--- src/rtl/newspaper_change_vendor_pkg.sv ---
// Shared coin encoding, state encoding and coin valuation for the newspaper vendor.
package newspaper_change_vendor_pkg;

  localparam logic [1:0] COIN_NONE    = 2'b00;
  localparam logic [1:0] COIN_NICKEL  = 2'b01;
  localparam logic [1:0] COIN_DIME    = 2'b10;
  localparam logic [1:0] COIN_INVALID = 2'b11;

  typedef enum logic [1:0] {
    ST_IDLE      = 2'd0,
    ST_VEND      = 2'd1,
    ST_CHG_PULSE = 2'd2,
    ST_CHG_GAP   = 2'd3
  } state_t;

  // value in nickels; invalid and empty slots are worth nothing
  function automatic logic [1:0] coin_value(input logic [1:0] c);
    case (c)
      COIN_NICKEL: return 2'd1;
      COIN_DIME:   return 2'd2;
      default:     return 2'd0;
    endcase
  endfunction

endpackage

--- src/rtl/newspaper_change_vendor_coin_pulse_emitter.sv ---
// Pays out a loaded amount as dime-first coin pulses, each followed by a one-cycle gap.
module coin_pulse_emitter
  import newspaper_change_vendor_pkg::*;
#(
  parameter int W = 4
) (
  input  logic         clock,
  input  logic         reset,
  input  logic         load,
  input  logic [W-1:0] amount,
  output logic [1:0]   coin_out,
  output logic         active,
  output logic         done
);

  state_t       st, st_nxt;
  logic [W-1:0] rem, rem_nxt, src;
  logic [1:0]   coin_nxt;

  always_ff @(posedge clock) begin
    if (reset) begin
      st       <= ST_IDLE;
      rem      <= '0;
      coin_out <= COIN_NONE;
    end else begin
      st       <= st_nxt;
      rem      <= rem_nxt;
      coin_out <= coin_nxt;
    end
  end

  always_comb begin
    st_nxt = st;
    case (st)
      ST_IDLE:      if (load && amount != '0) st_nxt = ST_CHG_PULSE;
      ST_CHG_PULSE: st_nxt = ST_CHG_GAP;
      ST_CHG_GAP:   st_nxt = (rem != '0) ? ST_CHG_PULSE : ST_IDLE;
      default:      st_nxt = ST_IDLE;
    endcase
  end

  // coin is chosen for the pulse being entered, so coin_out is a plain register
  always_comb begin
    src      = (st == ST_IDLE) ? amount : rem;
    rem_nxt  = rem;
    coin_nxt = COIN_NONE;
    if (st_nxt == ST_CHG_PULSE) begin
      if (src >= W'(2)) begin
        coin_nxt = COIN_DIME;
        rem_nxt  = src - W'(2);
      end else begin
        coin_nxt = COIN_NICKEL;
        rem_nxt  = src - W'(1);
      end
    end
  end

  assign active = (st != ST_IDLE);
  assign done   = (st == ST_CHG_GAP) && (rem == '0);

endmodule

--- src/rtl/newspaper_change_vendor.sv ---
// Newspaper vending core: credits coins, releases a paper at PRICE, returns change/refunds.
module newspaper_change_vendor
  import newspaper_change_vendor_pkg::*;
#(
  parameter int PRICE    = 3,
  parameter int CREDIT_W = 4
) (
  input  logic                clock,
  input  logic                reset,
  input  logic [1:0]          coin_in,
  input  logic                coin_return,
  output logic                newspaper,
  output logic [1:0]          coin_out,
  output logic                busy,
  output logic                coin_reject,
  output logic [CREDIT_W-1:0] credit
);

  localparam logic [CREDIT_W-1:0] PRICE_C = CREDIT_W'(PRICE);

  // top walks IDLE/VEND; the change states live inside the emitter
  state_t              st, st_nxt;
  logic [CREDIT_W-1:0] change, change_nxt, credit_nxt, total, load_amt;
  logic                idle, load, emit_active, emit_done;
  logic                newspaper_nxt, busy_nxt, reject_nxt;

  assign idle  = (st == ST_IDLE) && !emit_active;
  assign total = credit + CREDIT_W'(coin_value(coin_in));

  always_ff @(posedge clock) begin
    if (reset) begin
      st          <= ST_IDLE;
      change      <= '0;
      credit      <= '0;
      newspaper   <= 1'b0;
      busy        <= 1'b0;
      coin_reject <= 1'b0;
    end else begin
      st          <= st_nxt;
      change      <= change_nxt;
      credit      <= credit_nxt;
      newspaper   <= newspaper_nxt;
      busy        <= busy_nxt;
      coin_reject <= reject_nxt;
    end
  end

  // vend wins over a refund requested on the same edge
  always_comb begin
    st_nxt     = st;
    change_nxt = change;
    credit_nxt = credit;
    case (st)
      ST_IDLE: if (idle) begin
        if (total >= PRICE_C) begin
          st_nxt     = ST_VEND;
          change_nxt = total - PRICE_C;
          credit_nxt = '0;
        end else if (coin_return && total != '0) begin
          credit_nxt = '0;
        end else begin
          credit_nxt = total;
        end
      end
      ST_VEND: begin
        st_nxt     = ST_IDLE;
        change_nxt = '0;
      end
      default: st_nxt = ST_IDLE;
    endcase
  end

  always_comb begin
    load     = 1'b0;
    load_amt = '0;
    if (st == ST_VEND && change != '0) begin
      load     = 1'b1;
      load_amt = change;
    end else if (idle && total < PRICE_C && coin_return && total != '0) begin
      load     = 1'b1;
      load_amt = total;
    end
    newspaper_nxt = (st_nxt == ST_VEND);
    busy_nxt      = newspaper_nxt || load || (emit_active && !emit_done);
    reject_nxt    = (coin_in == COIN_INVALID) || (coin_in != COIN_NONE && !idle);
  end

  coin_pulse_emitter #(.W(CREDIT_W)) u_emit (
    .clock    (clock),
    .reset    (reset),
    .load     (load),
    .amount   (load_amt),
    .coin_out (coin_out),
    .active   (emit_active),
    .done     (emit_done)
  );

endmodule

--- config.mk ---
export PLATFORM = ihp-sg13g2
export DESIGN_NAME = newspaper_change_vendor
export DESIGN_NICKNAME = d
export VERILOG_FILES = /design/src/rtl/newspaper_change_vendor_pkg.sv /design/src/rtl/newspaper_change_vendor_coin_pulse_emitter.sv /design/src/rtl/newspaper_change_vendor.sv
export SDC_FILE = /design/constraint.sdc
export NUM_CORES = 1
export LEC_CHECK = 0
export BUFFER_PORTS_ARGS = -buffer_cell sg13g2_buf_2
export CAP_MARGIN = 20
export CORE_AREA = 25 25 88 91
export CTS_BUF_LIST = sg13g2_buf_8 sg13g2_buf_16
export DETAILED_ROUTE_END_ITERATION = 6
export DIE_AREA = 0 0 113 116
export HOLD_SLACK_MARGIN = 0.02
export PLACE_DENSITY = 0.76
export SYNTH_ARGS = -nofsm -noshare
export SYNTH_HDL_FRONTEND = slang
export SYNTH_SLANG_ARGS = --single-unit
--- constraint.sdc ---
create_clock -name clock -period 1.59 [get_ports clock]
set_clock_uncertainty 0.2 [all_clocks]
set_input_delay 0.159 -clock clock [delete_from_list [all_inputs] [get_ports clock]]
set_output_delay 0.159 -clock clock [all_outputs]
set_load 0.01 [all_outputs]
==> flow_results.xml, run 1 <==
<?xml version="1.0" encoding="UTF-8"?>
<metrics>
  <group name="outcome">
    <metric name="run_status" unit="">finished, final reports clean</metric>
  </group>
  <group name="placed_design">
    <metric name="globalplace.congestion" unit="">0.4908</metric>
    <metric name="port_buffers" unit="">11</metric>
    <metric name="placedInstanceArea" unit="µm²">2208</metric>
    <metric name="dpl_worst_slack" unit="ps">75.35</metric>
    <metric name="place_hpwl" unit="mm">2.764</metric>
  </group>
  <group name="timing">
    <metric name="report.final.setup_viol" unit="">0</metric>
    <metric name="pins_over_their_fanout_limit" unit="">0</metric>
    <metric name="slew_headroom" unit="%">91.46</metric>
    <metric name="unrepaired_setup_endpoints_after_global_routing" unit="">no</metric>
    <metric name="final-hold-violation-count" unit="">0</metric>
    <metric name="fin_ws" unit="ps">134.3</metric>
    <metric name="fin_setup_tns" unit="ps">0</metric>
    <metric name="finalHoldWorstSlack" unit="ps">53.35</metric>
    <metric name="max_freq" unit="MHz">687.0</metric>
    <metric name="worst-slew-pin-transition" unit="ps">214.1</metric>
    <metric name="final_period_minus_worst_setup_slack" unit="ps">1456</metric>
    <metric name="fin_crit_sh" unit="%">91.55</metric>
    <metric name="slew_viol_final" unit="">0</metric>
  </group>
  <group name="synthesis">
    <metric name="postSynthRegisterBits" unit="">17</metric>
    <metric name="ys.flop_type" unit="">sg13g2_dfrbpq_1</metric>
    <metric name="post_synth_main_area_contributors" unit="">sg13g2_dfrbpq_1 (40%), sg13g2_a21oi_1 (6.5%), sg13g2_o21ai_1 (6.0%)</metric>
    <metric name="synth.yosys.warnings" unit="">1</metric>
    <metric name="yosys.area.top_type_share" unit="%">39.64</metric>
    <metric name="synth_area_per_cell" unit="µm²">14.80</metric>
    <metric name="post_synth_inst_count" unit="">142</metric>
    <metric name="ys_seq_area_share" unit="%">39.64</metric>
    <metric name="mappedNetlistArea" unit="µm²">2101</metric>
    <metric name="synthDominantAreaCellType" unit="">sg13g2_dfrbpq_1</metric>
    <metric name="post_synth_num_cell_types" unit="">33</metric>
  </group>
  <group name="worst_setup_path">
    <metric name="timing_worst_setup_path_type" unit="">register to register</metric>
    <metric name="worst_setup_path_end_kind" unit="">register</metric>
    <metric name="r2r_start" unit="">credit[0]</metric>
    <metric name="r2r_cells" unit="">6</metric>
    <metric name="worst_ep_arrival_time" unit="ps">1260</metric>
    <metric name="setup.reg_to_reg.worst_slack" unit="ps">130</metric>
    <metric name="cp_startpoint_kind" unit="">register</metric>
    <metric name="crit_path_cell_trace" unit="">nand3b_1 &gt; a21o_1 &gt; a221oi_1 &gt; or3_2 &gt; nand4_1 &gt; a21oi_1</metric>
    <metric name="crit_path_top_delay_cell" unit="">sg13g2_dfrbpq_2</metric>
    <metric name="crit_path_max_fanout" unit="">8</metric>
    <metric name="worstPathRequired" unit="ps">1400</metric>
    <metric name="max_stage_delay" unit="ps">230</metric>
    <metric name="timing.rr.end" unit="">u_emit.rem[0]</metric>
  </group>
  <group name="power_and_ir_drop">
    <metric name="max-vdd-ir-drop" unit="mV">2.409</metric>
    <metric name="p_leak" unit="nW">110.8</metric>
    <metric name="power_per_cell_area" unit="nW/µm²">510.6</metric>
  </group>
  <group name="route">
    <metric name="final_wirelength" unit="mm">3.746</metric>
    <metric name="wl_metal3" unit="mm">1.606</metric>
    <metric name="drc" unit="">0</metric>
    <metric name="uppermost_signal_routing_layer_after_detailed_routing" unit="">Metal5</metric>
    <metric name="route.vias.total" unit="">1081</metric>
    <metric name="detail_route.wl_per_cell" unit="µm">20.36</metric>
    <metric name="drtIter0Drc" unit="">105</metric>
    <metric name="route.detailed.vias_per_inst" unit="">5.875</metric>
    <metric name="metal4RoutedLength" unit="µm">250</metric>
    <metric name="antenna_viol_nets_final" unit="">0</metric>
    <metric name="detailed_router_iteration_count_before_antenna_repair" unit="">4</metric>
    <metric name="route.layer.metal2.wl" unit="mm">1.884</metric>
  </group>
  <group name="cts">
    <metric name="h-tree-depth" unit="">2</metric>
    <metric name="clk_path_buf_depth" unit="">2</metric>
    <metric name="clock_tree.root_cell" unit="">sg13g2_buf_8</metric>
    <metric name="ctsHoldBuffers" unit="">0</metric>
    <metric name="cts_num_sinks" unit="">17</metric>
    <metric name="clk_pin_slew_worst_paths" unit="ps">30</metric>
    <metric name="insertion_delay" unit="ps">140</metric>
    <metric name="clock_tree_from_tritoncts" unit="">built</metric>
    <metric name="cts_inserted_buffers" unit="">5</metric>
  </group>
  <group name="layout">
    <metric name="layout.cells.most_common" unit="">sg13g2_tiehi</metric>
    <metric name="postLayoutCoreUtil" unit="%">59.77</metric>
    <metric name="mostFrequentLayoutCells" unit="">sg13g2_tiehi (17), sg13g2_dfrbpq_1 (16), sg13g2_buf_1 (16)</metric>
    <metric name="sequential_cell_area" unit="µm²">834.6</metric>
    <metric name="syn2layout_area_growth" unit="%">14.08</metric>
    <metric name="finalNetCount" unit="">188</metric>
    <metric name="final_design_area_no_fill" unit="µm²">2397</metric>
    <metric name="final.fill_count" unit="">232</metric>
    <metric name="final_antenna_diode_count" unit="">0</metric>
    <metric name="share_of_layout_cells_above_drive_strength_1" unit="%">11.96</metric>
    <metric name="area_of_combinational_cells_with_multiple_inputs" unit="µm²">1027</metric>
  </group>
  <group name="global_routing">
    <metric name="grt_use_total" unit="%">4.196</metric>
    <metric name="vias_in_the_first_global_route" unit="">1042</metric>
    <metric name="grt_overflow_total" unit="">0</metric>
    <metric name="number_of_antenna_violations_at_the_first_check_in_global_routing" unit="">0</metric>
    <metric name="largest_net_degree_at_the_start_of_global_routing" unit="">9</metric>
    <metric name="grt_first_pass_wirelength" unit="mm">6.112</metric>
  </group>
  <group name="floorplanning">
    <metric name="taps" unit="">0</metric>
    <metric name="dieArea" unit="µm²">13110</metric>
    <metric name="start_util" unit="%">52.40</metric>
    <metric name="core_region_area" unit="µm²">4010</metric>
    <metric name="dieHeight" unit="µm">116</metric>
    <metric name="placement_rows" unit="">17</metric>
    <metric name="chipWidth" unit="µm">113</metric>
    <metric name="design.portCount" unit="">14</metric>
  </group>
  <group name="hold_path">
    <metric name="hold-path-endpoint" unit="">u_emit.rem[1]</metric>
    <metric name="worst_hold_path_type" unit="">primary input to register</metric>
    <metric name="hold_start" unit="">reset</metric>
    <metric name="hold_depth" unit="">4</metric>
  </group>
  <group name="run">
    <metric name="max-cap-violations" unit="">0</metric>
  </group>
</metrics>
==> through the flow <==
| step | std cells | power, mW |
|---|---|---|
| floorplan | 159 | 0.8156 |
| global placement | 169 | 0.8456 |
| detailed placement | 169 | 0.8513 |
| CTS | 177 | 1.217 |
| global route | 184 | 1.280 |
| finish | 184 | 1.224 |
==> critical path, delay by kind of cell (launching register included) <==
kind / cells / cell delay (ps)
and+or+nand+nor: 3 / 450
AOI/OAI and AO/OA: 3 / 440
DFF: 1 / 230
==> final cells by class <==
| class | instances | area share, % |
|---|---|---|
| inverter | 7 | 1.590 |
| sequential | 17 | 34.82 |
| multi-input combinational | 105 | 42.85 |
| clock inverter | 3 | 0.6813 |
| clock buffer | 5 | 4.921 |
| timing repair buffer | 28 | 9.387 |
| tie | 19 | 5.753 |
==> state kept, by name, indices dropped and copies added, names as in the netlist <==
register and cells:
u_emit.coin_out 2, u_emit.st 2, coin_reject 1, change 4, st 1, credit 2, u_emit.rem 4, busy 1
==> Yosys cell counts (4+ instances only) <==
library cell     instances
sg13g2_nand2_1           5
sg13g2_nor2b_1           8
sg13g2_a21oi_1          15
sg13g2_nand3_1           4
sg13g2_nor2_1           11
sg13g2_dfrbpq_1         17
sg13g2_buf_1             5
sg13g2_inv_1             7
sg13g2_and2_1            4
sg13g2_o21ai_1          14
sg13g2_nand4_1           5
sg13g2_nand3b_1          5
sg13g2_a21o_1            5
sg13g2_nand2b_1          7
==> report_power, final <==
part	total (mW)	switching, mW	internal (mW)
Combinational	0.219	0.120	0.0986
Sequential	0.643	0.0196	0.624
Clock	0.362	0.125	0.237
Total	1.22	0.264	0.959
==> layer usage <==
| layer | GRT usage [%] | up-vias |
|---|---|---|
| Metal5 | 0 | - |
| Metal3 | 6.299 | 54 |
| Metal1 | - | 562 |
| Metal2 | 10.65 | 463 |
| Metal4 | 0.2813 | 2 |
==> logic make-up (layout without fill, tap and decap cells) <==
kind of cell | Yosys count | in the layout | synth area share, %
and+or+nand+nor | 64 | 64 | 29.02
AOI/OAI and AO/OA | 38 | 38 | 17.78
buffers and inverters | 18 | 43 | 10.80
DFF | 17 | 17 | 39.64
xor gates and xnor gates | 3 | 3 | 2.073
other | 2 | 19 | 0.6909
==> repair_timing <==
| action | CTS | global route |
|---|---|---|
| resized for setup | 0 | 1 |
| setup buffers | 0 | 7 |
| setup endpoints to repair | 0 | 4 |
==> how the worst max path moves through the flow <==
stage | from | endpoint | slack [ps] | cells after the start
global route | credit[0] | u_emit.rem[0] | 3 | 7
finish | credit[0] | u_emit.rem[0] | 130 | 6
detailed placement | credit[0] | u_emit.rem[0] | 80 | 6
floorplan | credit[0] | u_emit.rem[0] | 240 | 7
global placement | credit[0] | u_emit.rem[0] | 70 | 6
CTS | credit[0] | u_emit.rem[0] | 30 | 6
Power figures use the tool's default switching activity.
==> run 2: changes to the inputs <==
- ABC_AREA: default -> 1
- PLACE_DENSITY: 0.76 -> 0.67
- clock period: 1.59 -> 1.35 ns (I/O delays scaled with it)
==> run 2 against run 1 <==
The run now ends with negative hold slack, negative setup slack unresolved. Power up 20%. First-iteration DRC count down 43%. Routed wire length decreased by 14%. Largest power group unchanged. Critical path type unchanged.
==> flow_results.xml, run 2 <==
<?xml version="1.0" encoding="UTF-8"?>
<metrics>
  <group name="cts">
    <metric name="clk_pin_slew_worst_paths" unit="ps">30</metric>
    <metric name="h-tree-depth" unit="">2</metric>
    <metric name="clock_tree.root_cell" unit="">sg13g2_buf_8</metric>
    <metric name="cts_inserted_buffers" unit="">5</metric>
    <metric name="clk_path_buf_depth" unit="">2</metric>
    <metric name="clock_tree_from_tritoncts" unit="">built</metric>
    <metric name="insertion_delay" unit="ps">140</metric>
    <metric name="cts_num_sinks" unit="">17</metric>
  </group>
  <group name="timing">
    <metric name="report.final.setup_viol" unit="">5</metric>
    <metric name="max_freq" unit="MHz">721.3</metric>
    <metric name="fin_setup_tns" unit="ps">-90.99</metric>
    <metric name="worst-slew-pin-transition" unit="ps">178.2</metric>
    <metric name="slew_viol_final" unit="">0</metric>
    <metric name="unrepaired_setup_endpoints_after_global_routing" unit="">yes</metric>
    <metric name="fin_crit_sh" unit="%">102.7</metric>
    <metric name="slew_headroom" unit="%">92.89</metric>
    <metric name="pins_over_their_fanout_limit" unit="">0</metric>
    <metric name="finalHoldWorstSlack" unit="ps">-32.16</metric>
    <metric name="fin_ws" unit="ps">-36.42</metric>
    <metric name="final-hold-violation-count" unit="">3</metric>
    <metric name="final_period_minus_worst_setup_slack" unit="ps">1386</metric>
  </group>
  <group name="layout">
    <metric name="final_antenna_diode_count" unit="">0</metric>
    <metric name="finalNetCount" unit="">197</metric>
    <metric name="sequential_cell_area" unit="µm²">834.6</metric>
    <metric name="area_of_combinational_cells_with_multiple_inputs" unit="µm²">825.6</metric>
    <metric name="share_of_layout_cells_above_drive_strength_1" unit="%">20.21</metric>
    <metric name="syn2layout_area_growth" unit="%">34.29</metric>
    <metric name="mostFrequentLayoutCells" unit="">sg13g2_buf_1 (27), sg13g2_inv_1 (23), sg13g2_nand2_1 (20)</metric>
    <metric name="layout.cells.most_common" unit="">sg13g2_buf_1</metric>
    <metric name="layout_top_registers" unit="">change x4, u_emit.rem x4</metric>
    <metric name="final.fill_count" unit="">229</metric>
  </group>
  <group name="synthesis">
    <metric name="post_synth_main_area_contributors" unit="">sg13g2_dfrbpq_1 (47%), sg13g2_nand2_1 (9.0%), sg13g2_inv_1 (6.5%)</metric>
    <metric name="synth.yosys.warnings" unit="">1</metric>
    <metric name="mappedNetlistArea" unit="µm²">1767</metric>
    <metric name="yosys-mux-area-fraction" unit="%">0</metric>
    <metric name="yosys.area.top_type_share" unit="%">47.13</metric>
    <metric name="synth_comb_area_leader" unit="">simple AND/OR/NAND/NOR gates</metric>
    <metric name="synth-simple-area-share" unit="%">31.21</metric>
    <metric name="postSynthRegisterBits" unit="">17</metric>
    <metric name="synth_area_per_cell" unit="µm²">13.49</metric>
    <metric name="post_synth_inst_count" unit="">131</metric>
    <metric name="leading_cell_type_by_number_of_instances_after_synthesis" unit="">sg13g2_nand2_1</metric>
    <metric name="ys.flop_type" unit="">sg13g2_dfrbpq_1</metric>
    <metric name="ys_seq_area_share" unit="%">47.13</metric>
    <metric name="synthDominantAreaCellType" unit="">sg13g2_dfrbpq_1</metric>
    <metric name="cell_types_with_the_highest_counts_after_synthesis" unit="">sg13g2_nand2_1 (22), sg13g2_inv_1 (21), sg13g2_dfrbpq_1 (17)</metric>
    <metric name="synth_compound_gate_area_share" unit="%">10.88</metric>
    <metric name="share_of_the_synthesized_netlist_area_taken_by_xor_and_xnor_gates" unit="%">1.643</metric>
    <metric name="post_synth_num_cell_types" unit="">22</metric>
  </group>
  <group name="outcome">
    <metric name="run_status" unit="">finished, violations left</metric>
    <metric name="violations" unit="">negative hold slack, negative setup slack</metric>
  </group>
  <group name="power_and_ir_drop">
    <metric name="pwr-share-comb" unit="%">18.8</metric>
    <metric name="power_per_cell_area" unit="nW/µm²">618.5</metric>
    <metric name="p_int" unit="mW">1.146</metric>
    <metric name="total_switching_power" unit="mW">0.3222</metric>
    <metric name="max-vdd-ir-drop" unit="mV">17.70</metric>
    <metric name="swShare" unit="%">21.95</metric>
    <metric name="p_clk_share" unit="%">28.8</metric>
    <metric name="seq_power_share" unit="%">52.3</metric>
    <metric name="p_leak" unit="nW">113.0</metric>
  </group>
  <group name="route">
    <metric name="detail_route.wl_per_cell" unit="µm">16.62</metric>
    <metric name="detailed_router_iteration_count_before_antenna_repair" unit="">4</metric>
    <metric name="final_wirelength" unit="mm">3.207</metric>
    <metric name="route.vias.total" unit="">945</metric>
    <metric name="antenna_viol_nets_final" unit="">0</metric>
    <metric name="route.detailed.vias_per_inst" unit="">4.896</metric>
    <metric name="drc" unit="">0</metric>
    <metric name="drtIter0Drc" unit="">60</metric>
  </group>
  <group name="floorplanning">
    <metric name="taps" unit="">0</metric>
    <metric name="dieArea" unit="µm²">13110</metric>
    <metric name="design.portCount" unit="">14</metric>
    <metric name="start_util" unit="%">44.07</metric>
    <metric name="chipWidth" unit="µm">113</metric>
    <metric name="dieHeight" unit="µm">116</metric>
    <metric name="placement_rows" unit="">17</metric>
    <metric name="core_region_area" unit="µm²">4010</metric>
  </group>
  <group name="worst_setup_path">
    <metric name="worstPathRequired" unit="ps">1160</metric>
    <metric name="crit_path_max_fanout" unit="">4</metric>
    <metric name="worst_ep_arrival_time" unit="ps">1200</metric>
    <metric name="cp_startpoint_kind" unit="">register</metric>
    <metric name="timing_worst_setup_path_type" unit="">register to register</metric>
    <metric name="worst_setup_path_end_kind" unit="">register</metric>
  </group>
  <group name="global_routing">
    <metric name="grt_first_pass_wirelength" unit="mm">5.594</metric>
    <metric name="vias_in_the_first_global_route" unit="">984</metric>
    <metric name="largest_net_degree_at_the_start_of_global_routing" unit="">8</metric>
    <metric name="grt_use_total" unit="%">3.843</metric>
    <metric name="number_of_antenna_violations_at_the_first_check_in_global_routing" unit="">0</metric>
    <metric name="grt_overflow_total" unit="">0</metric>
  </group>
  <group name="run">
    <metric name="max-cap-violations" unit="">0</metric>
  </group>
  <group name="hold_path">
    <metric name="worst_hold_path_type" unit="">primary input to register</metric>
  </group>
  <group name="placed_design">
    <metric name="port_buffers" unit="">11</metric>
    <metric name="dpl_worst_slack" unit="ps">-79.42</metric>
    <metric name="place_hpwl" unit="mm">2.575</metric>
    <metric name="globalplace.congestion" unit="">0.4778</metric>
  </group>
</metrics>
-- run 2: cell count changes after synthesis, moves of 5 or more --
cell and delta:
sg13g2_a21oi_1 -5, sg13g2_nand3b_1 -5, sg13g2_nand2_1 +17, sg13g2_nor2b_1 -5, sg13g2_o21ai_1 -8, sg13g2_inv_1 +14
sg13g2_nand2_2 +5, sg13g2_a21o_1 -5
-- run 2: metal layers --
metal	GRT usage, %	vias to the layer above	share of wire [%]	wire, µm
Metal2	9.986	393	58	1855
Metal4	0.1758	0	1.6	52
Metal1	-	538	-	-
Metal3	5.655	14	41	1299
Metal5	0	-	0	0
-- run 2: stage by stage --
stage	util (%)	power [mW]	cell area, µm²	instances
CTS	58.05	1.466	2328	192
global route	59.19	1.551	2373	193
finish	59.19	1.468	2373	193
floorplan	-	0.9284	1891	148
detailed placement	54.03	1.028	2166	183
global placement	54.03	1.022	2166	183
-- run 2: power groups by stage --
stage | clock network, mW | logic, mW | registers (mW)
after floorplan | 0 | 0.154 | 0.774
after global placement | 0 | 0.249 | 0.773
after detailed placement | 0 | 0.254 | 0.774
after CTS | 0.433 | 0.264 | 0.769
after global routing | 0.462 | 0.317 | 0.772
final | 0.423 | 0.276 | 0.768
-- run 2: logic make-up after synthesis --
group	after synthesis
AOI/OAI and AO/OA	20
xor gates and xnor gates	2
DFF	17
and+or+nand+nor	65
other	2
buffers and inverters	25
-- run 2: final timing paths --
check	from	cells after the start	end	slack [ps]
max	credit[0]	11	u_emit.rem[2]	-40
min	reset	2	u_emit.rem[1]	-30
max reg2reg	credit[0]	11	u_emit.rem[2]	-40
min reg2reg	u_emit.rem[1]	2	u_emit.rem[1]	110
-- run 2: final cells by class --
class | instances | share of cell area (%)
Sequential cell | 17 | 35.17
Multi-Input combinational cell | 87 | 34.79
Timing Repair Buffer | 40 | 13.23
Clock inverter | 3 | 0.6881
Clock buffer | 5 | 4.969
Inverter | 22 | 5.352
Tie cell | 19 | 5.810
-- run 2: what timing repair did --
item                                    4_1_cts  5_1_grt
resized for setup                             6        7
pin swaps                                     3        3
setup buffers                                 1        1
endpoints found under the setup margin        6       13
endpoints found under the hold margin         3        3
-- run 2: worst max-delay path: stages, from the launching register on --
cell and delay [ps]:
sg13g2_dfrbpq_2 190, sg13g2_nand3_1 170, sg13g2_nand2_1 70, sg13g2_nand2_1 70, sg13g2_nand2_2 50, sg13g2_nand4_1 110, sg13g2_nand2b_1 90, sg13g2_buf_1 80
sg13g2_nand3_1 60, sg13g2_nand2_1 50, sg13g2_nand2_1 50, sg13g2_a21oi_1 70
